Note: the PDK is modified. The flow below ran on IHP SG13G2 with a modified .lib file, in which the cells' delays, pin capacitances and power were randomly rescaled. The results are therefore not those of the original IHP SG13G2. The other PDK files (.lef, .gds, wire RC) are unchanged.

==> config.mk <==
export PLATFORM = ihp-sg13g2
export DESIGN_NAME = stopwatch_ctrl_flat
export DESIGN_NICKNAME = d
export VERILOG_FILES = /design/src/rtl/stopwatch_pkg.sv /design/src/rtl/stopwatch_ctrl_if.sv /design/src/rtl/stopwatch_ctrl_bcd_digit.sv /design/src/rtl/stopwatch_ctrl.sv /design/src/flat_wrapper.sv
export SDC_FILE = /design/constraint.sdc
export NUM_CORES = 1
export LEC_CHECK = 0
export ABC_AREA = 1
export BUFFER_PORTS_ARGS = -buffer_cell sg13g2_buf_2
export CAP_MARGIN = 20
export CELL_PAD_IN_SITES_DETAIL_PLACEMENT = 0
export CELL_PAD_IN_SITES_GLOBAL_PLACEMENT = 1
export CORE_MARGIN = 22
export CORE_UTILIZATION = 50
export DETAILED_ROUTE_END_ITERATION = 6
export LIB_FILES = /design/modified/sg13g2_stdcell_typ_1p20V_25C.lib
export PLACE_DENSITY_LB_ADDON = 0.05
export SYNTH_ARGS = -nofsm -noshare
export SYNTH_HDL_FRONTEND = slang
export SYNTH_SLANG_ARGS = --single-unit
==> constraint.sdc <==
create_clock -name i_clk -period 3.7 [get_ports i_clk]
set_input_delay 0.37 -clock i_clk [delete_from_list [all_inputs] [get_ports i_clk]]
set_output_delay 0.37 -clock i_clk [all_outputs]
set_load 0.02 [all_outputs]
==> src/rtl/stopwatch_pkg.sv <==
// Shared types and constants for the stopwatch controller: FSM state encoding
// and BCD digit limits.
package stopwatch_pkg;

  localparam int         DIGIT_W = 4;
  localparam logic [3:0] BCD_MAX = 4'd9;

  typedef enum logic [1:0] {
    ST_IDLE  = 2'd0,
    ST_RUN   = 2'd1,
    ST_PAUSE = 2'd2,
    ST_LAP   = 2'd3
  } sw_state_e;

  // Counting happens in both RUN and LAP; LAP only freezes the display.
  function automatic logic is_counting(input sw_state_e st);
    return (st == ST_RUN) || (st == ST_LAP);
  endfunction

endpackage

==> src/rtl/stopwatch_ctrl_if.sv <==
// Key-pulse inputs and display outputs of the stopwatch controller. The key
// logic drives the master side; the controller sits on the slave side.
interface stopwatch_ctrl_if import stopwatch_pkg::*; #(
  parameter int NUM_DIGITS = 4
) ();

  logic                            i_start_stop;
  logic                            i_clear;
  logic                            i_lap;
  logic [DIGIT_W*NUM_DIGITS-1:0]   o_digits;
  logic                            o_running;
  logic                            o_lap_active;
  logic                            o_overflow;

  modport master (
    output i_start_stop, i_clear, i_lap,
    input  o_digits, o_running, o_lap_active, o_overflow
  );

  modport slave (
    input  i_start_stop, i_clear, i_lap,
    output o_digits, o_running, o_lap_active, o_overflow
  );

endinterface

==> src/rtl/stopwatch_ctrl_bcd_digit.sv <==
// One decimal digit of the stopwatch cascade: counts 0..9 on i_inc, wraps to 0,
// and reports a registered "currently at 9" flag for the carry chain.
module bcd_digit import stopwatch_pkg::*; (
  input  logic               i_clk,
  input  logic               i_rst,
  input  logic               i_clr,
  input  logic               i_inc,
  output logic [DIGIT_W-1:0] o_val,
  output logic               o_at_max
);

  logic [3:0] val_r;
  logic [3:0] val_nxt_s;
  logic       at_max_r;

  // Next digit value: clear wins, otherwise increment with 9->0 wrap.
  always_comb begin
    val_nxt_s = val_r;
    if (i_clr) begin
      val_nxt_s = 4'd0;
    end else if (i_inc) begin
      val_nxt_s = (val_r == BCD_MAX) ? 4'd0 : (val_r + 4'd1);
    end else begin
      val_nxt_s = val_r;
    end
  end

  // Digit register and its at-9 flag, kept in step with each other.
  always_ff @(posedge i_clk or posedge i_rst) begin
    if (i_rst) begin
      val_r    <= 4'd0;
      at_max_r <= 1'b0;
    end else begin
      val_r    <= val_nxt_s;
      at_max_r <= (val_nxt_s == BCD_MAX);
    end
  end

  assign o_val    = val_r;
  assign o_at_max = at_max_r;

endmodule

==> src/rtl/stopwatch_ctrl.sv <==
// Start/stop/lap stopwatch: tick prescaler, 4-state control FSM, lap snapshot
// and a cascade of bcd_digit counters driving the display digits.
module stopwatch_ctrl import stopwatch_pkg::*; #(
  parameter int TICK_DIV   = 5_000_000,
  parameter int NUM_DIGITS = 4
) (
  input  logic             i_clk,
  input  logic             i_rst,
  stopwatch_ctrl_if.slave  bus
);

  localparam int                  PRESC_W    = $clog2(TICK_DIV);
  localparam int                  DW         = DIGIT_W * NUM_DIGITS;
  localparam logic [PRESC_W-1:0]  PRESC_LAST = PRESC_W'(TICK_DIV - 1);

  sw_state_e             state_r;
  logic [PRESC_W-1:0]    presc_r;
  logic [DW-1:0]         snap_r;
  logic [DW-1:0]         digits_r;
  logic                  running_r;
  logic                  lap_active_r;
  logic                  overflow_r;

  logic                  clr_s;
  logic                  ss_s;
  logic                  lap_s;
  logic                  run_s;
  logic                  tick_s;
  logic                  clr_acc_s;
  logic [DW-1:0]         live_s;
  logic [NUM_DIGITS-1:0] at_max_s;
  logic [NUM_DIGITS-1:0] inc_s;

  // Coincident pulses: clear beats start_stop beats lap; losers are dropped.
  assign clr_s     = bus.i_clear;
  assign ss_s      = bus.i_start_stop & ~bus.i_clear;
  assign lap_s     = bus.i_lap & ~bus.i_start_stop & ~bus.i_clear;
  assign run_s     = is_counting(state_r);
  assign tick_s    = run_s && (presc_r == PRESC_LAST);
  assign clr_acc_s = clr_s && ((state_r == ST_IDLE) || (state_r == ST_PAUSE));

  for (genvar k = 0; k < NUM_DIGITS; k++) begin : g_digit
    if (k == 0) begin : g_lsd
      assign inc_s[k] = tick_s;
    end else begin : g_upper
      assign inc_s[k] = tick_s & (&at_max_s[k-1:0]);
    end

    bcd_digit u_digit (
      .i_clk    (i_clk),
      .i_rst    (i_rst),
      .i_clr    (clr_acc_s),
      .i_inc    (inc_s[k]),
      .o_val    (live_s[DIGIT_W*k +: DIGIT_W]),
      .o_at_max (at_max_s[k])
    );
  end

  // Control FSM with running/lap flags registered alongside the state.
  always_ff @(posedge i_clk or posedge i_rst) begin
    if (i_rst) begin
      state_r      <= ST_IDLE;
      running_r    <= 1'b0;
      lap_active_r <= 1'b0;
    end else begin
      case (state_r)
        ST_IDLE: begin
          if (ss_s) begin
            state_r <= ST_RUN;  running_r <= 1'b1; lap_active_r <= 1'b0;
          end else begin
            state_r <= ST_IDLE; running_r <= 1'b0; lap_active_r <= 1'b0;
          end
        end
        ST_RUN: begin
          if (ss_s) begin
            state_r <= ST_PAUSE; running_r <= 1'b0; lap_active_r <= 1'b0;
          end else if (lap_s) begin
            state_r <= ST_LAP;   running_r <= 1'b1; lap_active_r <= 1'b1;
          end else begin
            state_r <= ST_RUN;   running_r <= 1'b1; lap_active_r <= 1'b0;
          end
        end
        ST_LAP: begin
          if (ss_s) begin
            state_r <= ST_PAUSE; running_r <= 1'b0; lap_active_r <= 1'b0;
          end else if (lap_s) begin
            state_r <= ST_RUN;   running_r <= 1'b1; lap_active_r <= 1'b0;
          end else begin
            state_r <= ST_LAP;   running_r <= 1'b1; lap_active_r <= 1'b1;
          end
        end
        ST_PAUSE: begin
          if (clr_s) begin
            state_r <= ST_IDLE;  running_r <= 1'b0; lap_active_r <= 1'b0;
          end else if (ss_s) begin
            state_r <= ST_RUN;   running_r <= 1'b1; lap_active_r <= 1'b0;
          end else begin
            state_r <= ST_PAUSE; running_r <= 1'b0; lap_active_r <= 1'b0;
          end
        end
        default: begin
          state_r <= ST_IDLE; running_r <= 1'b0; lap_active_r <= 1'b0;
        end
      endcase
    end
  end

  // Prescaler, lap snapshot, sticky overflow and the registered display.
  always_ff @(posedge i_clk or posedge i_rst) begin
    if (i_rst) begin
      presc_r    <= '0;
      snap_r     <= '0;
      overflow_r <= 1'b0;
      digits_r   <= '0;
    end else begin
      if (clr_acc_s || tick_s) begin
        presc_r <= '0;
      end else if (run_s) begin
        presc_r <= presc_r + PRESC_W'(1);
      end

      // Snapshot samples the pre-increment live value, even on a tick edge.
      if (clr_acc_s) begin
        snap_r <= '0;
      end else if ((state_r == ST_RUN) && lap_s) begin
        snap_r <= live_s;
      end

      if (clr_acc_s) begin
        overflow_r <= 1'b0;
      end else if (tick_s && (&at_max_s)) begin
        overflow_r <= 1'b1;
      end

      digits_r <= (state_r == ST_LAP) ? snap_r : live_s;
    end
  end

  assign bus.o_digits     = digits_r;
  assign bus.o_running    = running_r;
  assign bus.o_lap_active = lap_active_r;
  assign bus.o_overflow   = overflow_r;

endmodule

==> src/flat_wrapper.sv <==
// flat-port wrapper written by rule: the top's interface ports become plain ports
module stopwatch_ctrl_flat import stopwatch_pkg::*;
#(
  parameter int TICK_DIV   = 5_000_000,
  parameter int NUM_DIGITS = 4
)
  (i_clk, i_rst, bus_i_start_stop, bus_i_clear, bus_i_lap, bus_o_digits, bus_o_running, bus_o_lap_active, bus_o_overflow);
  stopwatch_ctrl_if #(.NUM_DIGITS(NUM_DIGITS)) bus_i ();
  input  logic i_clk;
  input  logic i_rst;
  input wire logic [$bits(bus_i.i_start_stop)-1:0] bus_i_start_stop;
  input wire logic [$bits(bus_i.i_clear)-1:0] bus_i_clear;
  input wire logic [$bits(bus_i.i_lap)-1:0] bus_i_lap;
  output wire logic [$bits(bus_i.o_digits)-1:0] bus_o_digits;
  output wire logic [$bits(bus_i.o_running)-1:0] bus_o_running;
  output wire logic [$bits(bus_i.o_lap_active)-1:0] bus_o_lap_active;
  output wire logic [$bits(bus_i.o_overflow)-1:0] bus_o_overflow;
  assign bus_i.i_start_stop = bus_i_start_stop;
  assign bus_i.i_clear = bus_i_clear;
  assign bus_i.i_lap = bus_i_lap;
  assign bus_o_digits = bus_i.o_digits;
  assign bus_o_running = bus_i.o_running;
  assign bus_o_lap_active = bus_i.o_lap_active;
  assign bus_o_overflow = bus_i.o_overflow;
  stopwatch_ctrl #(.TICK_DIV(TICK_DIV), .NUM_DIGITS(NUM_DIGITS)) u_core (.i_clk(i_clk), .i_rst(i_rst), .bus(bus_i));
endmodule
==> ihp-sg13g2_excerpts/config.mk <==
# Some lines of ihp-sg13g2/config.mk
# A value set with ?= is a default, which the design's own settings replace.
export DONT_USE_CELLS += \
sg13g2_lgcp_1 \
sg13g2_sighold \
sg13g2_slgcp_1 \
sg13g2_dfrbp_2
export IO_PLACER_V ?= Metal2
export IO_PLACER_H ?= Metal3
export CORE_MARGIN ?= 17.5
export PLACE_DENSITY ?= 0.65
export MIN_ROUTING_LAYER    ?= Metal2
export MAX_ROUTING_LAYER    ?= Metal5
==> ihp-sg13g2_excerpts/tech.lef <==
# Some lines of ihp-sg13g2/lef/sg13g2_tech.lef
LAYER Metal2
  TYPE ROUTING ;
  DIRECTION VERTICAL ;
  PITCH 0.48 ;
  WIDTH 0.20 ;
END Metal2
LAYER Metal3
  TYPE ROUTING ;
  DIRECTION HORIZONTAL ;
  PITCH 0.42 ;
  WIDTH 0.20 ;
END Metal3
LAYER Metal4
  TYPE ROUTING ;
  DIRECTION VERTICAL ;
  PITCH 0.48 ;
  WIDTH 0.20 ;
END Metal4
LAYER Metal5
  TYPE ROUTING ;
  DIRECTION HORIZONTAL ;
  PITCH 0.42 ;
  WIDTH 0.20 ;
END Metal5
# Some lines of ihp-sg13g2/lef/sg13g2_stdcell.lef
SITE CoreSite
  CLASS CORE ;
  SIZE 0.48 BY 3.78 ;
END CoreSite
==> ihp-sg13g2_excerpts/setRC.tcl <==
# Some lines of ihp-sg13g2/setRC.tcl
# kohm/um and pF/um, for estimates until the routed wires are extracted.
set_layer_rc -layer Metal2 -resistance 2.53519E-03 -capacitance 1.69121E-04
set_layer_rc -layer Metal3 -resistance 1.54329E-03 -capacitance 1.82832E-04
set_layer_rc -layer Metal4 -resistance 6.31424E-04 -capacitance 1.66454E-04
set_layer_rc -layer Metal5 -resistance 6.84051E-04 -capacitance 8.57431E-05
set_wire_rc -signal -resistance 2.07259E-03 -capacitance 1.73072E-04
set_wire_rc -clock -resistance 2.48603E-03 -capacitance 1.44812E-04
==> ihp-sg13g2_excerpts/modified/cells.lib <==
/* modified .lib: these are not the original PDK's values */
/* An excerpt, not the whole library; the values are the modified ones that the flow read. It holds,
   for a selection of cell families, the type with the most total area after synthesis (run 1). Some
   cells of the worst setup path after layout (run 1) are included. Delay tables are given for some
   arcs of that path, cut to the rows and columns near its slews and loads. Where several tables fit
   an arc's edges, the slowest sets its delay; tables that set no delay on this path are left out.
   The other tables are samples, cut to their first index points. Other cells, attributes and tables
   are omitted. */
/* /design/modified/sg13g2_stdcell_typ_1p20V_25C.lib (modified) */
library (sg13g2_stdcell_typ_1p20V_25C) {
  delay_model : table_lookup;
  capacitive_load_unit (1,pf);
  leakage_power_unit : "1pW";
  time_unit : "1ns";
  voltage_unit : "1V";
  nom_voltage : 1.2;
  power_lut_template (POWER_7x7ds1) {
    variable_1 : input_transition_time;
    variable_2 : total_output_net_capacitance;
  }
  lu_table_template (TIMING_DELAY_7x7ds1) {
    variable_1 : input_net_transition;
    variable_2 : total_output_net_capacitance;
  }
  power_lut_template (passive_POWER_7x1ds1) {
    variable_1 : input_transition_time;
  }
  cell (sg13g2_a21oi_1) {
    area : 9.072;
    cell_leakage_power : 78.9891;
    pin (Y) {
      direction : "output";
      function : "!((A1*A2)+B1)";
      timing () {
        related_pin : "A1";
        timing_sense : negative_unate;
        timing_type : combinational;
        cell_rise (TIMING_DELAY_7x7ds1) {
          index_1 ("0.0186, 0.0966");
          index_2 ("0.001, 0.0234");
          values ( \
            "0.0614524, 0.234101", \
            "0.0951686, 0.276622" \
          );
        }
      }
    }
    pin (A1) {
      direction : "input";
      capacitance : 0.00256183;
    }
    pin (A2) {
      direction : "input";
      capacitance : 0.00259207;
    }
    pin (B1) {
      direction : "input";
      capacitance : 0.00244655;
    }
  }
  cell (sg13g2_and2_1) {
    area : 9.072;
    cell_leakage_power : 75.6855;
    pin (X) {
      direction : "output";
      function : "(A*B)";
      timing () {
        related_pin : "A";
        timing_sense : positive_unate;
        timing_type : combinational;
        cell_rise (TIMING_DELAY_7x7ds1) {
          index_1 ("0.0186, 0.0966, 0.174");
          index_2 ("0.001, 0.0234");
          values ( \
            "0.0603307, 0.122925", \
            "0.0896234, 0.153103", \
            "0.108846, 0.173077" \
          );
        }
      }
    }
    pin (A) {
      direction : "input";
      capacitance : 0.00320363;
    }
    pin (B) {
      direction : "input";
      capacitance : 0.00319551;
    }
  }
  cell (sg13g2_buf_1) {
    area : 7.2576;
    cell_leakage_power : 129.071;
    pin (X) {
      direction : "output";
      function : "A";
      timing () {
        related_pin : "A";
        timing_sense : positive_unate;
        timing_type : combinational;
        cell_rise (TIMING_DELAY_7x7ds1) {
          index_1 ("0.0186, 0.0966");
          index_2 ("0.001, 0.0234, 0.039");
          values ( \
            "0.0685872, 0.159135, 0.21927", \
            "0.114505, 0.205935, 0.266167" \
          );
        }
      }
    }
    pin (A) {
      direction : "input";
      capacitance : 0.00264817;
    }
  }
  cell (sg13g2_dfrbpq_1) {
    area : 48.9888;
    cell_leakage_power : 464.57;
    pin (Q) {
      direction : "output";
      function : "IQ";
      timing () {
        related_pin : "CLK";
        timing_sense : non_unate;
        timing_type : rising_edge;
        cell_rise (TIMING_DELAY_7x7ds1) {
          index_1 ("0.0186, 0.0966, 0.174");
          index_2 ("0.001, 0.0234");
          values ( \
            "0.221963, 0.31461", \
            "0.275314, 0.368777", \
            "0.311764, 0.405055" \
          );
        }
      }
    }
    pin (CLK) {
      direction : "input";
      capacitance : 0.00337901;
      internal_power () {
        rise_power (passive_POWER_7x1ds1) {
          index_1 ("0.0186, 0.0966");
          values ( \
            "0.00950025, 0.00916803" \
          );
        }
      }
    }
    pin (D) {
      direction : "input";
      capacitance : 0.00173194;
    }
    pin (RESET_B) {
      direction : "input";
      capacitance : 0.00620573;
    }
    ff (IQ,IQN) {
      clear : "RESET_B'";
      clocked_on : "CLK";
      next_state : "D";
    }
  }
  cell (sg13g2_inv_1) {
    area : 5.4432;
    cell_leakage_power : 35.2818;
    pin (Y) {
      direction : "output";
      function : "!(A)";
      timing () {
        related_pin : "A";
        timing_sense : negative_unate;
        timing_type : combinational;
        cell_fall (TIMING_DELAY_7x7ds1) {
          index_1 ("0.0186, 0.0966, 0.174");
          index_2 ("0.001, 0.0234");
          values ( \
            "0.0188896, 0.0685408", \
            "0.0377, 0.111957", \
            "0.0478865, 0.1443" \
          );
        }
      }
    }
    pin (A) {
      direction : "input";
      capacitance : 0.00240866;
    }
  }
  cell (sg13g2_mux2_1) {
    area : 18.144;
    cell_leakage_power : 201.998;
    pin (X) {
      direction : "output";
      function : "(!S*A0)+(S*A1)";
      timing () {
        related_pin : "A0";
        timing_sense : positive_unate;
        timing_type : combinational;
        cell_rise (TIMING_DELAY_7x7ds1) {
          index_1 ("0.0186, 0.0966");
          index_2 ("0.001, 0.0234, 0.039");
          values ( \
            "0.0754296, 0.142855, 0.185236", \
            "0.109336, 0.177079, 0.219553" \
          );
        }
      }
    }
    pin (A0) {
      direction : "input";
      capacitance : 0.00314202;
    }
    pin (A1) {
      direction : "input";
      capacitance : 0.00325961;
    }
    pin (S) {
      direction : "input";
      capacitance : 0.00570685;
    }
  }
  cell (sg13g2_nand2_1) {
    area : 7.2576;
    cell_leakage_power : 82.0581;
    pin (Y) {
      direction : "output";
      function : "!(A*B)";
      timing () {
        related_pin : "A";
        timing_sense : negative_unate;
        timing_type : combinational;
        cell_fall (TIMING_DELAY_7x7ds1) {
          index_1 ("0.3294, 0.6408");
          index_2 ("0.001, 0.0234");
          values ( \
            "0.0991675, 0.306014", \
            "0.128803, 0.404273" \
          );
        }
      }
      internal_power () {
        related_pin : "B";
        rise_power (POWER_7x7ds1) {
          index_1 ("0.0186, 0.0966");
          index_2 ("0.001, 0.0234");
          values ( \
            "0.0017647, 0.00189817", \
            "0.00162669, 0.00177502" \
          );
        }
      }
    }
    pin (A) {
      direction : "input";
      capacitance : 0.00323224;
    }
    pin (B) {
      direction : "input";
      capacitance : 0.00333549;
    }
  }
  cell (sg13g2_nor2_1) {
    area : 7.2576;
    cell_leakage_power : 92.8743;
    pin (Y) {
      direction : "output";
      function : "!(A+B)";
    }
    pin (A) {
      direction : "input";
      capacitance : 0.00319271;
    }
    pin (B) {
      direction : "input";
      capacitance : 0.00306501;
    }
  }
  cell (sg13g2_nor2b_1) {
    area : 9.072;
    pin (Y) {
      direction : "output";
      function : "!(A+!B_N)";
      timing () {
        related_pin : "B_N";
        timing_sense : positive_unate;
        timing_type : combinational;
        cell_rise (TIMING_DELAY_7x7ds1) {
          index_1 ("0.0186, 0.0966");
          index_2 ("0.001, 0.0234");
          values ( \
            "0.0704528, 0.199135", \
            "0.10332, 0.232245" \
          );
        }
      }
    }
    pin (A) {
      direction : "input";
      capacitance : 0.00306965;
    }
    pin (B_N) {
      direction : "input";
      capacitance : 0.00237923;
    }
  }
  cell (sg13g2_o21ai_1) {
    area : 9.072;
    cell_leakage_power : 78.5168;
    pin (Y) {
      direction : "output";
      function : "!((A1+A2)*B1)";
      timing () {
        related_pin : "A1";
        timing_sense : negative_unate;
        timing_type : combinational;
        cell_rise (TIMING_DELAY_7x7ds1) {
          index_1 ("0.0186, 0.0966");
          index_2 ("0.001, 0.0234");
          values ( \
            "0.0634994, 0.212446", \
            "0.0905809, 0.24323" \
          );
        }
      }
      internal_power () {
        related_pin : "B1";
        rise_power (POWER_7x7ds1) {
          index_1 ("0.0186, 0.0966");
          index_2 ("0.001, 0.0234, 0.039");
          values ( \
            "0.0014327, 0.00186716, 0.00186071", \
            "0.00130295, 0.00166749, 0.00170045" \
          );
        }
      }
    }
    pin (A1) {
      direction : "input";
      capacitance : 0.00354013;
    }
    pin (A2) {
      direction : "input";
      capacitance : 0.00350763;
    }
    pin (B1) {
      direction : "input";
      capacitance : 0.00337011;
    }
  }
  cell (sg13g2_xnor2_1) {
    area : 14.5152;
    cell_leakage_power : 126.599;
    pin (Y) {
      direction : "output";
      function : "!(A^B)";
      timing () {
        related_pin : "B";
        timing_sense : positive_unate;
        timing_type : combinational;
        when : "A";
        cell_rise (TIMING_DELAY_7x7ds1) {
          index_1 ("0.0186, 0.0966");
          index_2 ("0.001, 0.0234");
          values ( \
            "0.0619454, 0.122755", \
            "0.0913012, 0.153482" \
          );
        }
      }
    }
    pin (A) {
      direction : "input";
      capacitance : 0.00494718;
    }
    pin (B) {
      direction : "input";
      capacitance : 0.00447771;
    }
  }
}
The following results are with the modified .lib, not the original.
# After elaboration in Yosys (flattened, before gate mapping)
# Index checks and enable logic that the tools add are counted.
dict set report classes {
  mux 36
  n_reduce_logical 16
  add_sub_neg 5
  bitwise 8
  eq_ne 12
}
# op n
set op_table {}
lappend op_table {{$mux 16} 3}
lappend op_table {{$mux 4} 12}
lappend op_table {{$mux 23} 2}
lappend op_table {{$eq 4x4->1 const B} 8}
lappend op_table {{$add 23x1->23 const B} 1}
lappend op_table {{$eq 23x23->1 const B} 1}
lappend op_table {{$add 4x1->4 const B} 4}
lappend op_table {{$mux 2} 6}
lappend op_table {{$mux 1} 10}
lappend op_table {{$pmux 2 s4} 1}
lappend op_table {{$and 1x1->1} 6}
lappend op_table {{$pmux 1 s3} 2}
lappend op_table {{$reduce_bool 2->1} 3}
lappend op_table {{$eq 2x2->1 const B} 2}
lappend op_table {{$logic_and 1x1->1} 4}
lappend op_table {{$reduce_and 4->1} 1}
lappend op_table {{$reduce_or 2->1} 2}
lappend op_table {{$logic_or 1x1->1} 3}
lappend op_table {{$reduce_and 3->1} 1}
lappend op_table {{$eq 2x1->1 const B} 1}
lappend op_table {{$logic_not 2->1} 1}
lappend op_table {{$not 1->1} 2}
lappend op_table {{$reduce_and 2->1} 1}
dict set report word_totals {
  ff_bits 80
  wordCells 92
  input_bits 5
}

# Longest topological paths before layout
# Gate-level depths: netlist (run 1).
dict set report depth {
  depth_word 7
  mapped_depth 14
  mapped_depth_nobuf 13
}

# Hierarchy
# Synthesis (run 1) repeated with hierarchy kept, for this count alone.
dict set report hier_totals {
  cells_unflattened 426
  area_unflattened_um2 6764.1
}
# mod instances cells_per_inst area_each_um2
set modules_own_cells {}
lappend modules_own_cells {stopwatch_ctrl 1 296 4862.6}
lappend modules_own_cells {{bcd_digit at u_core.g_digit[1].u_digit ...} 3 33 480.8}
lappend modules_own_cells {{bcd_digit at u_core.g_digit[0].u_digit} 1 31 459.0}

# Worst setup path after synthesis (run 1)
# No wires, ideal clock.
dict set report synth_path {
  kind {register to register}
  start {register u_core.presc_r[0]}
  end {register u_core.presc_r[21]}
  t_arrival_ps 1668
  path_slack_ps 1860
  synth_period_minus_slack_ps 1840
  stages_incl_launch_ff 13
  cell_sequence {dfrbpq_1 > nand2_2 > nor3_2 > nand3_1 > buf_4 > nor3_2 > nand3_1 > nor3_2 > nand2_2 > nor2_2 > nand2_2 > o21ai_1 > nor2b_1}
}
dict set report synth_between {
  elab_chain_len 4
  elab_cells_between_ends 7
  cone_classes {add/sub (1); eq/ne (1); mux (2); reduce/logical (3)}
}
# element line
set synth_lines {}
lappend synth_lines {{start: declaration} stopwatch_ctrl.sv:17} ;# logic [PRESC_W-1:0] presc_r;
lappend synth_lines {{start signal: assignment} stopwatch_ctrl.sv:119} ;# presc_r <= presc_r + PRESC_W'(1);
lappend synth_lines {{branches (longest 4 deep; another with $add 23x1->23)} -}
# Several ways; the timed one is not identified. The select of a mux whose other input is x is not followed.
# A chain may end at the register's enable or synchronous reset.

# Worst setup path in the final report (run 1)
dict set report layout_path {
  start {register u_core.presc_r[0]}
  end {register u_core.g_digit[2].u_digit.at_max_r}
}
dict set report layout_between {
  elab_chain_len 6
}
# element line
set layout_lines {}
lappend layout_lines {{$eq 23x23->1} stopwatch_ctrl.sv:39} ;# assign tick_s = run_s && (presc_r == PRESC_LAST);
lappend layout_lines {{$logic_and 1x1->1} stopwatch_ctrl.sv:39}
lappend layout_lines {{$and 1x1->1} stopwatch_ctrl.sv:46} ;# assign inc_s[k] = tick_s & (&at_max_s[k-1:0]);
lappend layout_lines {{$mux 4} stopwatch_ctrl_bcd_digit.sv:21} ;# end else if (i_inc) begin
lappend layout_lines {{$mux 4} stopwatch_ctrl_bcd_digit.sv:19} ;# if (i_clr) begin
lappend layout_lines {{net u_core.g_digit[2].u_digit.val_nxt_s[3]} stopwatch_ctrl_bcd_digit.sv:13} ;# logic [3:0] val_nxt_s;
lappend layout_lines {{$eq 4x4->1} stopwatch_ctrl_bcd_digit.sv:35} ;# at_max_r <= (val_nxt_s == BCD_MAX);
lappend layout_lines {{end signal: assignment} stopwatch_ctrl_bcd_digit.sv:35}
lappend layout_lines {{end: declaration} stopwatch_ctrl_bcd_digit.sv:14} ;# logic at_max_r;
# The timed path passes the listed nets, and every way through them passes these cells.

# The excerpt's cells in the synthesized netlist (run 1)
# cell n area_um2
set synth_cell_usage {}
lappend synth_cell_usage {dfrbpq_1 79 3870.1}
lappend synth_cell_usage {nand2_1 71 515.3}
lappend synth_cell_usage {o21ai_1 52 471.7}
lappend synth_cell_usage {inv_1 71 386.5}
lappend synth_cell_usage {nor2_1 48 348.4}
lappend synth_cell_usage {a21oi_1 18 163.3}
lappend synth_cell_usage {xnor2_1 8 116.1}
lappend synth_cell_usage {nor2b_1 11 99.8}
lappend synth_cell_usage {buf_1 8 58.1}
lappend synth_cell_usage {and2_1 2 18.1}
lappend synth_cell_usage {mux2_1 1 18.1}
lappend synth_cell_usage {{other types (13)} 64 656.6}
lappend synth_cell_usage {{all cells} 433 6722.1}

# Worst setup path after layout (run 1), arc by arc
# Loads are pin plus wire capacitance. Wire resistance can move a delay away from a plain table lookup.
dict set report layout_launch {
  kind {register to register}
  launch_clock_arrival_ns 0.5105
}
# cell pins edge_in_out wire_delay_in_ns input_transition_ns fanout output_load_pF arc_delay_ns out_arrival_ns
set layout_arcs {}
lappend layout_arcs {dfrbpq_1 {CLK -> Q} {rise -> rise} 0.0000 0.0530 4 0.0223 0.3338 0.8444}
lappend layout_arcs {nand2_2 {A -> Y} {rise -> fall} 0.0001 0.1385 3 0.0177 0.1237 0.9682}
lappend layout_arcs {nor3_2 {C -> Y} {fall -> rise} 0.0001 0.0959 3 0.0136 0.1253 1.0937}
lappend layout_arcs {nand3_1 {A -> Y} {rise -> fall} 0.0001 0.1224 7 0.0408 0.3971 1.4910}
lappend layout_arcs {nor4_1 {D -> Y} {fall -> rise} 0.0005 0.4161 2 0.0171 0.3794 1.8708}
lappend layout_arcs {nand2_1 {A -> Y} {rise -> fall} 0.0003 0.3677 2 0.0079 0.1691 2.0402}
lappend layout_arcs {nor2_1 {B -> Y} {fall -> rise} 0.0001 0.1293 3 0.0166 0.1670 2.2073}
lappend layout_arcs {nand3_1 {A -> Y} {rise -> fall} 0.0002 0.1603 2 0.0085 0.1636 2.3711}
lappend layout_arcs {nor2_1 {B -> Y} {fall -> rise} 0.0000 0.1359 1 0.0065 0.1006 2.4717}
lappend layout_arcs {xnor2_1 {B -> Y} {rise -> rise} 0.0000 0.0858 1 0.0041 0.0957 2.5675}
lappend layout_arcs {nor2b_1 {B_N -> Y} {rise -> rise} 0.0000 0.0661 2 0.0084 0.1328 2.7004}
lappend layout_arcs {inv_1 {A -> Y} {rise -> fall} 0.0001 0.0858 1 0.0037 0.0435 2.7440}
lappend layout_arcs {nor2b_1 {A -> Y} {fall -> rise} 0.0000 0.0283 1 0.0067 0.0707 2.8147}
dict set report layout_path_end {
  t_arrival_ns 2.8148
  required_ns 4.0331
  path_slack_ns 1.2183
}

The following results are with the modified .lib, not the original.
==> results.md, run 1 <==
- The antenna diode count is 0.
- Gates resized during post-CTS repair numbered 0.
- At the pin with the least slew margin, the transition time is 0.416 ns.
- The synthesis-to-finish area growth is 10.7%.
- Cell internal power was estimated by the tool at 0.00134 W.
- The via count of the first global-routing pass is 3053.
- After synthesis, the cell types taking the most area are dfrbpq_1 58%, nand2_1 7.7%, o21ai_1 7.0%.
- The final reports fail on max-fanout violations.
- The worst-case IR drop observed on VDD is 4.60 mV.
- Global routing used 6.37% of the available tracks across all layers.
- The first-pass iteration count of the detailed router is 4.
- The share of the yosys chip area belonging to registers is 57.6%.
- The flow ran to the end, but the final reports show violations.
- The count of nets after finishing is between 400 and 500.
- The power spent charging and discharging nets is slightly above 0.0004 W.
- Data arrives at the worst endpoint at 2.81 ns.
- The clock tree root buffer cell is buf_4.
- The reg-to-reg setup timing slack is 1.22 ns.
- The launching point of the worst reg2reg path is u_core.presc_r[0].
- In the detailed route, the total length drawn on Metal3 is 5390 um.
- OpenSTA, run right after detailed placement, puts the worst setup slack at between 1 and 1.5 ns.
- For the worst setup path, the data required time is around 4 ns.
- The path category of the worst min-delay check is primary input to flop.
- The flip-flop cell with the highest count after synthesis is dfrbpq_1.
- TritonCTS built the clock tree.
- The uppermost metal layer occupied by signal nets is Metal4.
- For this run, the number of Yosys warnings is 1.
- Setup repair after global routing left no endpoint under its margin.
- The cell area after placement is 7040 sq um.
- The worst-path maximum fanout is 7.
- dfrbpq_1 is the most common cell in the netlist.
- After routing, the total negative slack on setup checks comes to 0 ns.
- In the synthesized netlist, the cells that appear most often are 79 x dfrbpq_1, 71 x inv_1, 71 x nand2_1, 52 x o21ai_1, 48 x nor2_1.
- The die is 160 um wide.
- The worst setup path category is flop to flop.
- The net count after synthesis is 438.
- The post-route Metal2 wirelength is 5720 um.
- The number of clock sinks is between 70 and 80.
- Summed over all cells, the static leakage comes to 408 nW.
- The total count of max-transition violations in the final report came to 0.
- For the worst flop-to-flop path, the logic depth is 12.
- The synthesized netlist contains 24 unique library cells.
- Across the placement rows, the number of tap cells is 0.
- Setup violations remaining at the end of the flow were counted as 0.
- Summed over its instances, the top area cell type makes up 57.6% of the synthesized netlist area.
- In this run, the clock network consumes between 20% and 30% of the power.
- The number of ports placed on the die boundary is 24.
- The number of max-fanout violations in the final report is 1.
- The floorplan core area is 13100 sq um.
- The worst reg2reg path endpoint is u_core.g_digit[2].u_digit.o_at_max.
- The first element of the critical path is u_core.presc_r[0].
- The switching share of power is 23.6%.
- Across all layers, the routed design uses 2903 vias.
- For this design the ratio of total power to cell area is about 240 nW/um^2.
- In this run, synthesis produced a sequential element count of 79.
- For this configuration, the core starts out at a cell density of 51.2%.
- In this run the tightest slew margin relative to its limit is 83.4%.
- After detailed routing, the average wire length per cell comes to 23.1 um.
- Buffers added to address setup during post-CTS repair amount to 0.
- The count of final hold-check violations is 0.
- Using the TritonRoute via totals, the vias-per-cell ratio works out to 5.92.
- The Metal4 routed wirelength is about 220 um.
- The portion of the clock cycle consumed by the worst path in the final layout is 67.1%.
- After routing the design area is 7440 sq um.
- For the final database, setup skew stands at 0.00950 ns.
- The clock-pin slew on the worst setup and hold paths is 0.05 ns.
- The clock passes through at most 2 buffers.
- The number of maximum-capacitance constraint violations is 0.
- The wire length of the first global-routing pass is 18500 um.
- The number of CTS-inserted buffers is 17.
- Combinational logic burns 11.4% of the power.
- After detailed routing, the number of remaining DRC violations is 0.
- The height of the chip is approximately 160 um.
- During placement, the flow inserted port buffers numbering 23.
- The shortest clock period the worst path allows after layout is between 2 and 2.5 ns.
- The floorplan die area is 25600 sq um.
- The type of destination of the critical path is a flop.
- The hold-fix buffer count after cts is 0.
- In this run, flip-flops and latches consume roughly 59% of the power.
- The post-synthesis cell type with the largest combined area is dfrbpq_1.
- The initial antenna violation count is 0.
- STA classifies the critical path startpoint as a flop.
- The setup slack of the critical path after layout is 1.22 ns.
- Static timing analysis puts the maximum clock frequency at 403 MHz.
- After floorplanning, the core was divided into 30 placement rows.
- The detailed router finished its first iteration with roughly 120 violations.
- The overall power is 0.00175 W.
- The congestion estimate from routability-driven global placement came to ~0.49.
- The average instance in the mapped netlist occupies 15.5 sq um.
- The total grt overflow is 0.
- Summing every instance area after synthesis gives a little under 7000 sq um.
- The H-tree depth is 4.
- Once detail routing completed, the nets flagged for antenna violations numbered 0.
- The cell count after synthesis came out at 433.
- The wire-length estimate of the detail-placed layout is roughly 8800 um.
- The wire length reported by the detailed router is 11300 um.
- The critical path ends at u_core.g_digit[2].u_digit.o_at_max.
- Counting the fill cells in the layout gives 729.
- Entering global routing, the biggest net connects 17 pins.
- The post-route netlist has 10.2% of its cells at a drive strength greater than 1.
- The worst-skew pair later-pin latency is roughly 0.52 ns.
-- stage by stage --
step | cells | util (%) | hold WS (ns)
after CTS | 490 | 56.7 | 0.109
after detailed placement | 472 | 53.7 | 0.376
after global routing | 490 | 56.7 | 0.0994
after floorplan | 433 | - | 0.359
after global placement | 472 | 53.7 | 0.373
final | 490 | 56.7 | 0.123
-- final cells by class --
class	instances	area (sq um)	share of cell area, %
Clock buffer	18	401	5.39
Inverter	72	394	5.29
Sequential cell	79	3870	52.0
Multi-Input combinational cell	273	2390	32.1
Timing Repair Buffer	48	390	5.24
-- cells in the final DEF (no fill, tap or decap) --
cell and n:
dfrbpq_1 79, mux2_1 1, nand3_1 18, inv_1 71, nor3_2 4, o21ai_1 52, nor2_1 48, a22oi_1 6
xnor2_1 8, a21o_1 1, buf_2 24, xor2_1 1, nand2_2 3, nor2b_1 11, nor4_1 5, buf_4 1
buf_1 25, and2_1 2, nand2_1 71, buf_8 16, inv_2 1, nand4_1 4, a21oi_1 18, nand2b_1 3
nor2_2 1, nor3_1 16
-- how the worst min path moves through the flow --
stage,startpoint,endpoint,cells past startpoint
finish,bus_i_clear,u_core.bus.o_running,3
detailed placement,u_core.snap_r[0],u_core.bus.o_digits[0],2
CTS,bus_i_clear,u_core.bus.o_running,3
global placement,u_core.snap_r[7],u_core.bus.o_digits[7],2
global route,bus_i_clear,u_core.bus.o_running,3
floorplan,u_core.snap_r[0],u_core.bus.o_digits[0],2
-- state kept, by name (all words and copies together), names as in the netlist --
register / cells
u_core.bus.o_running: 1
u_core.snap_r: 16
u_core.g_digit.u_digit.o_at_max: 4
u_core.g_digit.u_digit.o_val: 16
u_core.bus.o_lap_active: 1
u_core.bus.o_digits: 16
u_core.state_r: 1
u_core.bus.o_overflow: 1
u_core.presc_r: 23
-- layer usage --
| metal | vias to the layer above | GRT usage (%) |
|---|---|---|
| Metal5 | - | 0 |
| Metal4 | 0 | 0 |
| Metal3 | 30 | 10.6 |
| Metal2 | 1313 | 15.4 |
| Metal1 | 1560 | - |
-- logic make-up after synthesis --
group	after synthesis	share of synthesized area, %
compound gates	77	10.6
xor+xnor	9	1.94
mux	1	0.270
simple gates	186	22.7
flops	79	57.6
buf+inv	81	6.94
-- critical path: stages (launching register included) --
cell,delay (ns)
dfrbpq_1,0.33
nand2_2,0.12
nor3_2,0.13
nand3_1,0.40
nor4_1,0.38
nand2_1,0.17
nor2_1,0.17
nand3_1,0.16
nor2_1,0.10
xnor2_1,0.10
nor2b_1,0.13
inv_1,0.04
nor2b_1,0.07
-- power groups by stage --
| stage | combinational (W) | clock [W] | sequential (W) |
|---|---|---|---|
| after global routing | 0.000227 | 0.000559 | 0.00104 |
| final | 0.000199 | 0.000512 | 0.00104 |
| after floorplan | 0.000126 | 0 | 0.00107 |
| after detailed placement | 0.000202 | 0 | 0.00106 |
| after CTS | 0.000203 | 0.000526 | 0.00104 |
| after global placement | 0.000201 | 0 | 0.00106 |
No activity file was read; power rests on OpenSTA's default activity.
==> run 2, diff against run 1 <==
--- a/config.mk
+++ b/config.mk
@@ -11,7 +11,7 @@
 export CELL_PAD_IN_SITES_DETAIL_PLACEMENT = 0
 export CELL_PAD_IN_SITES_GLOBAL_PLACEMENT = 1
 export CORE_MARGIN = 22
-export CORE_UTILIZATION = 50
+export CORE_UTILIZATION = 47
 export DETAILED_ROUTE_END_ITERATION = 6
 export LIB_FILES = /design/modified/sg13g2_stdcell_typ_1p20V_25C.lib
 export PLACE_DENSITY_LB_ADDON = 0.05
==> constraint.sdc (replaced) <==
create_clock -name i_clk -period 2.55 [get_ports i_clk]
set_input_delay 0.255 -clock i_clk [delete_from_list [all_inputs] [get_ports i_clk]]
set_output_delay 0.255 -clock i_clk [all_outputs]
set_load 0.02 [all_outputs]
The following results are with the modified .lib, not the original.
==> run 2 against run 1 <==
  * The run still ends with max-fanout violations unresolved
  * Critical endpoint is now u_core.presc_r[22]
  * Highest routed layer unchanged
  * Non-clock buffer count increased by 6
  * Via count increased by 0.31%
  * Die area increased by 4.6%
  * First-iteration DRC count increased by 3.3%
==> results.md, run 2 (same netlist as run 1, synthesis figures left out) <==
- The library cells used most frequently in the layout, excluding fill and tap cells, are 79 x dfrbpq_1, 71 x inv_1, 71 x nand2_1, 52 x o21ai_1, 48 x nor2_1.
- The final clock skew is 0.0133 ns (+0.00380 ns).
- The number of cells on the worst hold path is 4 (+1).
- The via count was 2912 (+0.31%).
- The number of tap instances is 0 (unchanged).
- Setup repair after global routing could not meet its margin everywhere.
- The number of clock sinks was 79 (unchanged).
- The leakage power summed over all cells is 457 nW (+12%).
- The fraction of layout cells with a size suffix above 1 is 10.9% (+0.68 points).
- The shortest clock period the worst path allows after layout is 2.24 ns (-0.245 ns).
- The worst-path maximum fanout is 5 (-2).
- The post-detailed-placement half-perimeter wirelength is 8550 um (-2.3%).
- The via count normalized by instance count was 5.87 (-0.90%).
- The number of nets with antenna violations after detailed routing was 0 (unchanged).
- The launching point of the worst reg2reg path is u_core.presc_r[0].
- The synthesis-to-finish area growth is 11.8%.
- The flip-flop count of the largest register, all copies and words added was 23 (unchanged).
- The kind of launch point of the worst setup path is a flop.
- The floorplan die area is 26800 sq um (+4.6%).
- The count of input and output buffers was 23 (unchanged).
- The placer's final routability congestion estimate was 0.467 (-5.1%).
- The horizontal die dimension came to 164 um (+2.3%).
- The post-route core utilization came to 53.9% (-2.8 points).
- The clock tree root buffer cell is buf_4.
- The transition time at the pin with the least slew margin is 0.389 ns (-0.0268 ns).
- The H-tree depth was 4 (unchanged).
- The total routing usage reported by global routing is 6.10% (-0.26 points).
- The critical path data arrival time is 2.58 ns (-0.23 ns).
- The antenna diode count is 0 (unchanged).
- The largest buffer count on any clock path was 2 (unchanged).
- The number of cell instances on the worst register-to-register path is 12 (unchanged).
- The register with the highest flop count is u_core.presc_r.
- The number of maximum-capacitance constraint violations is 0 (unchanged).
- The setup TNS is 0 ns (unchanged).
- The reg-to-reg setup timing slack is 0.31 ns (-0.91 ns).
- The remaining design rule violation count is 0 (unchanged).
- The number of ports placed on the die boundary is 24 (unchanged).
- The count of final hold-check violations came to 0 (unchanged).
- The cell area after placement is 7070 sq um (+0.49%).
- The total grt overflow is 0 (unchanged).
- The path with the worst hold slack has its endpoint at u_core.state_r[1].
- The number of max-fanout violations in the final report was 1 (unchanged).
- The number of violations reported at the end of detailed-routing iteration 0 came to 125 (+3.3%).
- The required time at the endpoint of the critical path is 2.89 ns (-1.14 ns).
- The total power divided by cell area is 339 nW/um^2 (+44%).
- The total of endpoints with negative setup slack in the final report came to 0 (unchanged).
- The height of the chip is 164 um (+2.3%).
- The type of destination of the critical path is a flop.
- The final reports fail on max-fanout violations.
- The mean routed wirelength per cell is 22.3 um (-3.6%).
- The number of CTS-inserted buffers is 17 (unchanged).
- The overall power is 0.00255 W (+46%).
- The total count of max-transition violations in the final report is 0 (unchanged).
- The maximum vdd ir drop was 4.77 mV (+3.7%).
- The number of placement rows was 31 (+3.3%).
- In this run the worst hold path is classified as primary input to flop.
- The library cell used most frequently in the layout, excluding fill and tap cells, is dfrbpq_1.
- The flow ran to the end, but the final reports show violations.
- The clock-pin slew on the worst setup and hold paths is 0.05 ns (about the same).
- The first-pass iteration count of the detailed router is 4 (unchanged).
- The post-route cell area was 7520 sq um (+1.0%).
- The floorplan core area is 13900 sq um (+6.3%).
- The worst register-to-register path ends at u_core.presc_r[22].
- The portion of the clock cycle consumed by the worst path in the final layout is 87.7% (+21 points).
- The wire length reported by the detailed router was 11100 um (-2.5%).
- The worst-case hold slack is 0.0540 ns (-0.0693 ns).
- The clock tree from TritonCTS is built.
- The worst setup path category is flop to flop.
- The pin count of the biggest net entering global routing is 17 (unchanged).
- The via count of the first global-routing pass was 3070 (+0.56%).
- The count of nets after finishing came to 502 (+1.2%).
- The effective utilization at floorplan is 48.2% (-3.1 points).
- The worst-skew pair later-pin latency is 0.52 ns (about the same).
- The initial antenna violation count is 0 (unchanged).
- The wire length of the first global-routing pass is 18500 um (about the same).
- The relative max-transition margin was 84.5% (+1.1 points).
- The startpoint of the worst hold path is bus_i_start_stop.
- The fmax came to 447 MHz (+11%).
==> run 2: changes by cell type in the layout (fill, tap and decap cells not counted) <==
cell / change
buf_2: +3
nor4_1: -1
dlygate4sd3_1: +2
nor4_2: +1
buf_1: +1
==> run 2: layer usage <==
metal | vias up | wire, um | global-route usage, %
Metal5 | - | 0 | 0
Metal4 | 0 | 159 | 0
Metal3 | 24 | 5280 | 10.2
Metal2 | 1308 | 5620 | 14.8
Metal1 | 1580 | - | -
==> run 2: repair_timing <==
action,4_1_cts,5_1_grt
hold buffers,2,0
endpoints found under the hold margin,1,0
setup endpoints to repair,0,4
setup buffers,0,0
gates resized for setup,0,1
==> run 2: power breakdown <==
group          internal (W)  switching, W
clock network      0.000393      0.000350
logic             0.0000641      0.000229
registers           0.00149     0.0000260
total               0.00194      0.000605
==> run 2: area by class of cell <==
class,instances,area [sq um]
Clock buffer,18,401
Multi-Input combinational cell,273,2400
Sequential cell,79,3870
Inverter,72,394
Fill cell,809,6430
Timing Repair Buffer,54,457
==> run 2: how the worst max path moves through the flow <==
stage | from | endpoint | slack, ns
6_report | u_core.presc_r[0] | u_core.presc_r[22] | 0.31
5_1_grt | u_core.presc_r[0] | u_core.presc_r[22] | -0.02
4_1_cts | u_core.presc_r[0] | u_core.g_digit[1].u_digit.o_at_max | 0.19
3_5_place_dp | u_core.presc_r[0] | u_core.g_digit[2].u_digit.o_at_max | 0.24
3_3_place_gp | u_core.presc_r[0] | u_core.g_digit[3].u_digit.o_at_max | 0.30
2_1_floorplan | i_rst | u_core.bus.o_digits[0] | 0.30
==> run 2: critical path: stages, from the launching register on <==
cell and delay [ns]:
dfrbpq_1 0.33, nand2_2 0.12, nor3_2 0.12, nand3_1 0.34, nor3_2 0.20, nand3_1 0.25, nor3_2 0.16, nand2_2 0.15
nor2_2 0.11, nand2_2 0.09, nor3_1 0.11, nor2_1 0.05, nor2_1 0.05
==> run 2: through the flow <==
stage / worst slack, ns / cells
CTS: 0.194 / 496
global route: -0.0207 / 496
global placement: 0.297 / 476
finish: 0.313 / 496
floorplan: 0.301 / 433
detailed placement: 0.239 / 476
==> run 3, diff against run 2 <==
--- a/config.mk
+++ b/config.mk
@@ -13,8 +13,10 @@
 export CORE_MARGIN = 22
 export CORE_UTILIZATION = 47
 export DETAILED_ROUTE_END_ITERATION = 6
+export HOLD_SLACK_MARGIN = 0.15
 export LIB_FILES = /design/modified/sg13g2_stdcell_typ_1p20V_25C.lib
 export PLACE_DENSITY_LB_ADDON = 0.05
+export RECOVER_POWER = 50
 export SYNTH_ARGS = -nofsm -noshare
 export SYNTH_HDL_FRONTEND = slang
 export SYNTH_SLANG_ARGS = --single-unit
The following results are with the modified .lib, not the original.
==> run 3 against run 2 <==
  * Via count up 0.27%
  * Clock skew about the same
  * Non-clock buffer count up 4
  * Flip-flop and latch count unchanged
  * Fmax down 0.23%
  * The run still ends with max-fanout violations unresolved
  * Highest routed layer unchanged
  * Register-to-register slack about the same
  * Clock-buffer cell count unchanged
  * Critical path depth unchanged
  * Largest power group unchanged
==> results.md, run 3 (same netlist as run 1, synthesis figures left out) <==
- The remaining design rule violation count is 0 (unchanged).
- The total grt overflow was 0 (unchanged).
- The total routing usage reported by global routing is 6.15% (+0.041 points).
- The maximum vdd ir drop came to 4.72 mV (-1.0%).
- The critical path goes through nand2_2 -> nor3_2 -> nand3_1 -> nor3_2 -> nand3_1 -> nor3_2 -> nand2_2 -> nor2_2 -> nand2_2 -> nor3_1 -> nor2_1 -> nor2_1.
- The floorplan core area is 13900 sq um (unchanged).
- The highest cell delay on the worst timing path was 0.34 ns (about the same).
- The number of CTS-inserted buffers was 17 (unchanged).
- The worst setup path category is flop to flop.
- The Metal3 global-route usage was 10.2% (+0.013 points).
- The relative max-transition margin came to 84.3% (-0.14 points).
- The pin count of the biggest net entering global routing is 17 (unchanged).
- The number of max-fanout violations in the final report is 1 (unchanged).
- The buffers plus inverters on the worst setup path is 0 (unchanged).
- Setup repair after global routing could not meet its margin everywhere.
- The total power divided by cell area is 339 nW/um^2 (about the same).
- The number of tap instances is 0 (unchanged).
- The number of ports placed on the die boundary came to 24 (unchanged).
- The count of final hold-check violations is 0 (unchanged).
- The final reports fail on max-fanout violations.
- The worst-path maximum fanout is 5 (unchanged).
- The transition time at the pin with the least slew margin was 0.393 ns (+0.00357 ns).
- Broken down by cell family, the worst path's largest delay share belongs to simple AND/OR/NAND/NOR gates.
- The type of destination of the critical path is a flop.
- The mean routed wirelength per cell came to 22.2 um (-0.60%).
- The setup TNS was 0 ns (unchanged).
- The wire length reported by the detailed router is 11100 um (+0.20%).
- The antenna diode count is 0 (unchanged).
- The number of maximum-capacitance constraint violations is 0 (unchanged).
- In the layout the commonest cells are 79 x dfrbpq_1, 71 x inv_1, 71 x nand2_1, 52 x o21ai_1, 48 x nor2_1.
- The flow ran to the end, but the final reports show violations.
- The horizontal die dimension is 164 um (unchanged).
- The total of endpoints with negative setup slack in the final report came to 0 (unchanged).
- The number of clock sinks was 79 (unchanged).
- The worst hold path belongs to the class flop to flop.
- The effective utilization at floorplan is 48.2% (unchanged).
- The number of non-filler instances in the completed layout is 500 (+0.81%).
- The required time at the endpoint of the critical path is 2.89 ns (about the same).
- The total count of max-transition violations in the final report came to 0 (unchanged).
- The critical path data arrival time was 2.59 ns (about the same).
- The placer's final routability congestion estimate is 0.467 (unchanged).
- The floorplan die area is 26800 sq um (unchanged).
- The first-pass iteration count of the detailed router was 4 (unchanged).
- The number of nets with antenna violations after detailed routing came to 0 (unchanged).
- The fraction of layout cells with a size suffix above 1 is 6.60% (-4.3 points).
- The height of the chip came to 164 um (unchanged).
- TritonCTS built the clock tree.
- More flip-flops sit in one register than any other, and that register is u_core.presc_r.
- The Metal2 layer usage reported by global route is 14.9% (+0.17 points).
- The final clock skew is 0.0133 ns (+0.00000830 ns).
- The H-tree depth came to 4 (unchanged).
- The global routing usage on Metal4 is 0% (unchanged).
- The shortest clock period the worst path allows after layout is 2.24 ns (+0.00517 ns).
- The number of instances in the placed design is 476 (unchanged).
- The fill cell instance count of the final layout came to 812 (+0.37%).
- The worst-skew pair later-pin latency is 0.52 ns (about the same).
- The library cell contributing the largest single delay on the critical path is nand3_1.
- The worst-case hold slack is 0.394 ns (+0.340 ns).
- The fmax is 446 MHz (-0.23%).
- The number of violations reported at the end of detailed-routing iteration 0 came to 131 (+4.8%).
- The clock-pin slew on the worst setup and hold paths is 0.05 ns (about the same).
- The count of input and output buffers is 23 (unchanged).
- The global-route layer with the greatest usage is Metal2.
- The count of nets after finishing is 506 (+0.80%).
- The flip-flop count of the largest register, all copies and words added is 23 (unchanged).
- The largest buffer count on any clock path is 2 (unchanged).
- The most common cell after layout, fill and taps aside is dfrbpq_1.
- The portion of the clock cycle consumed by the worst path in the final layout is 87.9% (+0.20 points).
- The kind of launch point of the worst setup path is a flop.
- The initial antenna violation count is 0 (unchanged).
- The post-detailed-placement half-perimeter wirelength is 8550 um (unchanged).
- The via count normalized by instance count is 5.84 (-0.53%).
- The overall power is 0.00256 W (+0.41%).
- The via count of the first global-routing pass was 3084 (+0.46%).
- The leakage power summed over all cells is 454 nW (-0.62%).
- The wire length of the first global-routing pass is 18600 um (+0.78%).
- The via count is 2920 (+0.27%).
- The number of placement rows is 31 (unchanged).
- The clock tree root buffer cell is buf_4.
- The synthesis-to-finish area growth is 12.3%.
[run 3: worst paths after layout]
| kind | from | to | slack (ns) | cells past startpoint |
|---|---|---|---|---|
| worst max-delay path | u_core.presc_r[0] | u_core.presc_r[22] | 0.31 | 12 |
| worst min-delay path | u_core.snap_r[7] | u_core.bus.o_digits[7] | 0.39 | 2 |
| worst max register to register | u_core.presc_r[0] | u_core.presc_r[22] | 0.31 | 12 |
| worst min register to register | u_core.snap_r[7] | u_core.bus.o_digits[7] | 0.39 | 2 |
| max in group asynchronous | i_rst | u_core.presc_r[18] | 0.95 | 5 |
| min in group asynchronous | i_rst | u_core.bus.o_running | 0.68 | 3 |
[run 3: area by class of cell]
| type | count | area, sq um | area share, % |
|---|---|---|---|
| Sequential cell | 79 | 3870 | 51.3 |
| Multi-Input combinational cell | 273 | 2400 | 31.8 |
| Timing Repair Buffer | 58 | 484 | 6.42 |
| Clock buffer | 18 | 401 | 5.31 |
| Inverter | 72 | 394 | 5.22 |
[run 3: per-layer routing]
layer / share of wire [%] / wire (um)
Metal5: 0 / 0
Metal4: 0.51 / 56
Metal3: 48 / 5290
Metal2: 52 / 5730
[run 3: what timing repair did]
action / 4_1_cts / 5_1_grt
endpoints found under the setup margin: 0 / 4
gates resized for setup: 0 / 1
setup buffers: 0 / 0
endpoints found under the hold margin: 10 / 0
hold buffers: 6 / 0
[run 3: report_power, final]
group	internal, W	switching, W
registers	0.00149	0.0000259
clock network	0.000393	0.000350
logic	0.0000714	0.000232
[run 3: stage by stage]
| stage | instance area (sq um) | worst slack [ns] | util, % |
|---|---|---|---|
| final | 7550 | 0.308 | 54.1 |
| after global routing | 7550 | -0.0207 | 54.1 |
| after CTS | 7570 | 0.194 | 54.3 |
| after detailed placement | 7070 | 0.239 | 50.7 |
| after global placement | 7070 | 0.297 | 50.7 |
| after floorplan | 6720 | 0.301 | - |
[run 3: worst reg2reg max path: stages, from the launching register on]
cell      delay [ns]
dfrbpq_1        0.33
nand2_2         0.12
nor3_2          0.12
nand3_1         0.34
nor3_2          0.20
nand3_1         0.25
nor3_2          0.16
nand2_2         0.15
nor2_2          0.11
nand2_2         0.09
nor3_1          0.11
nor2_1          0.05
nor2_1          0.05
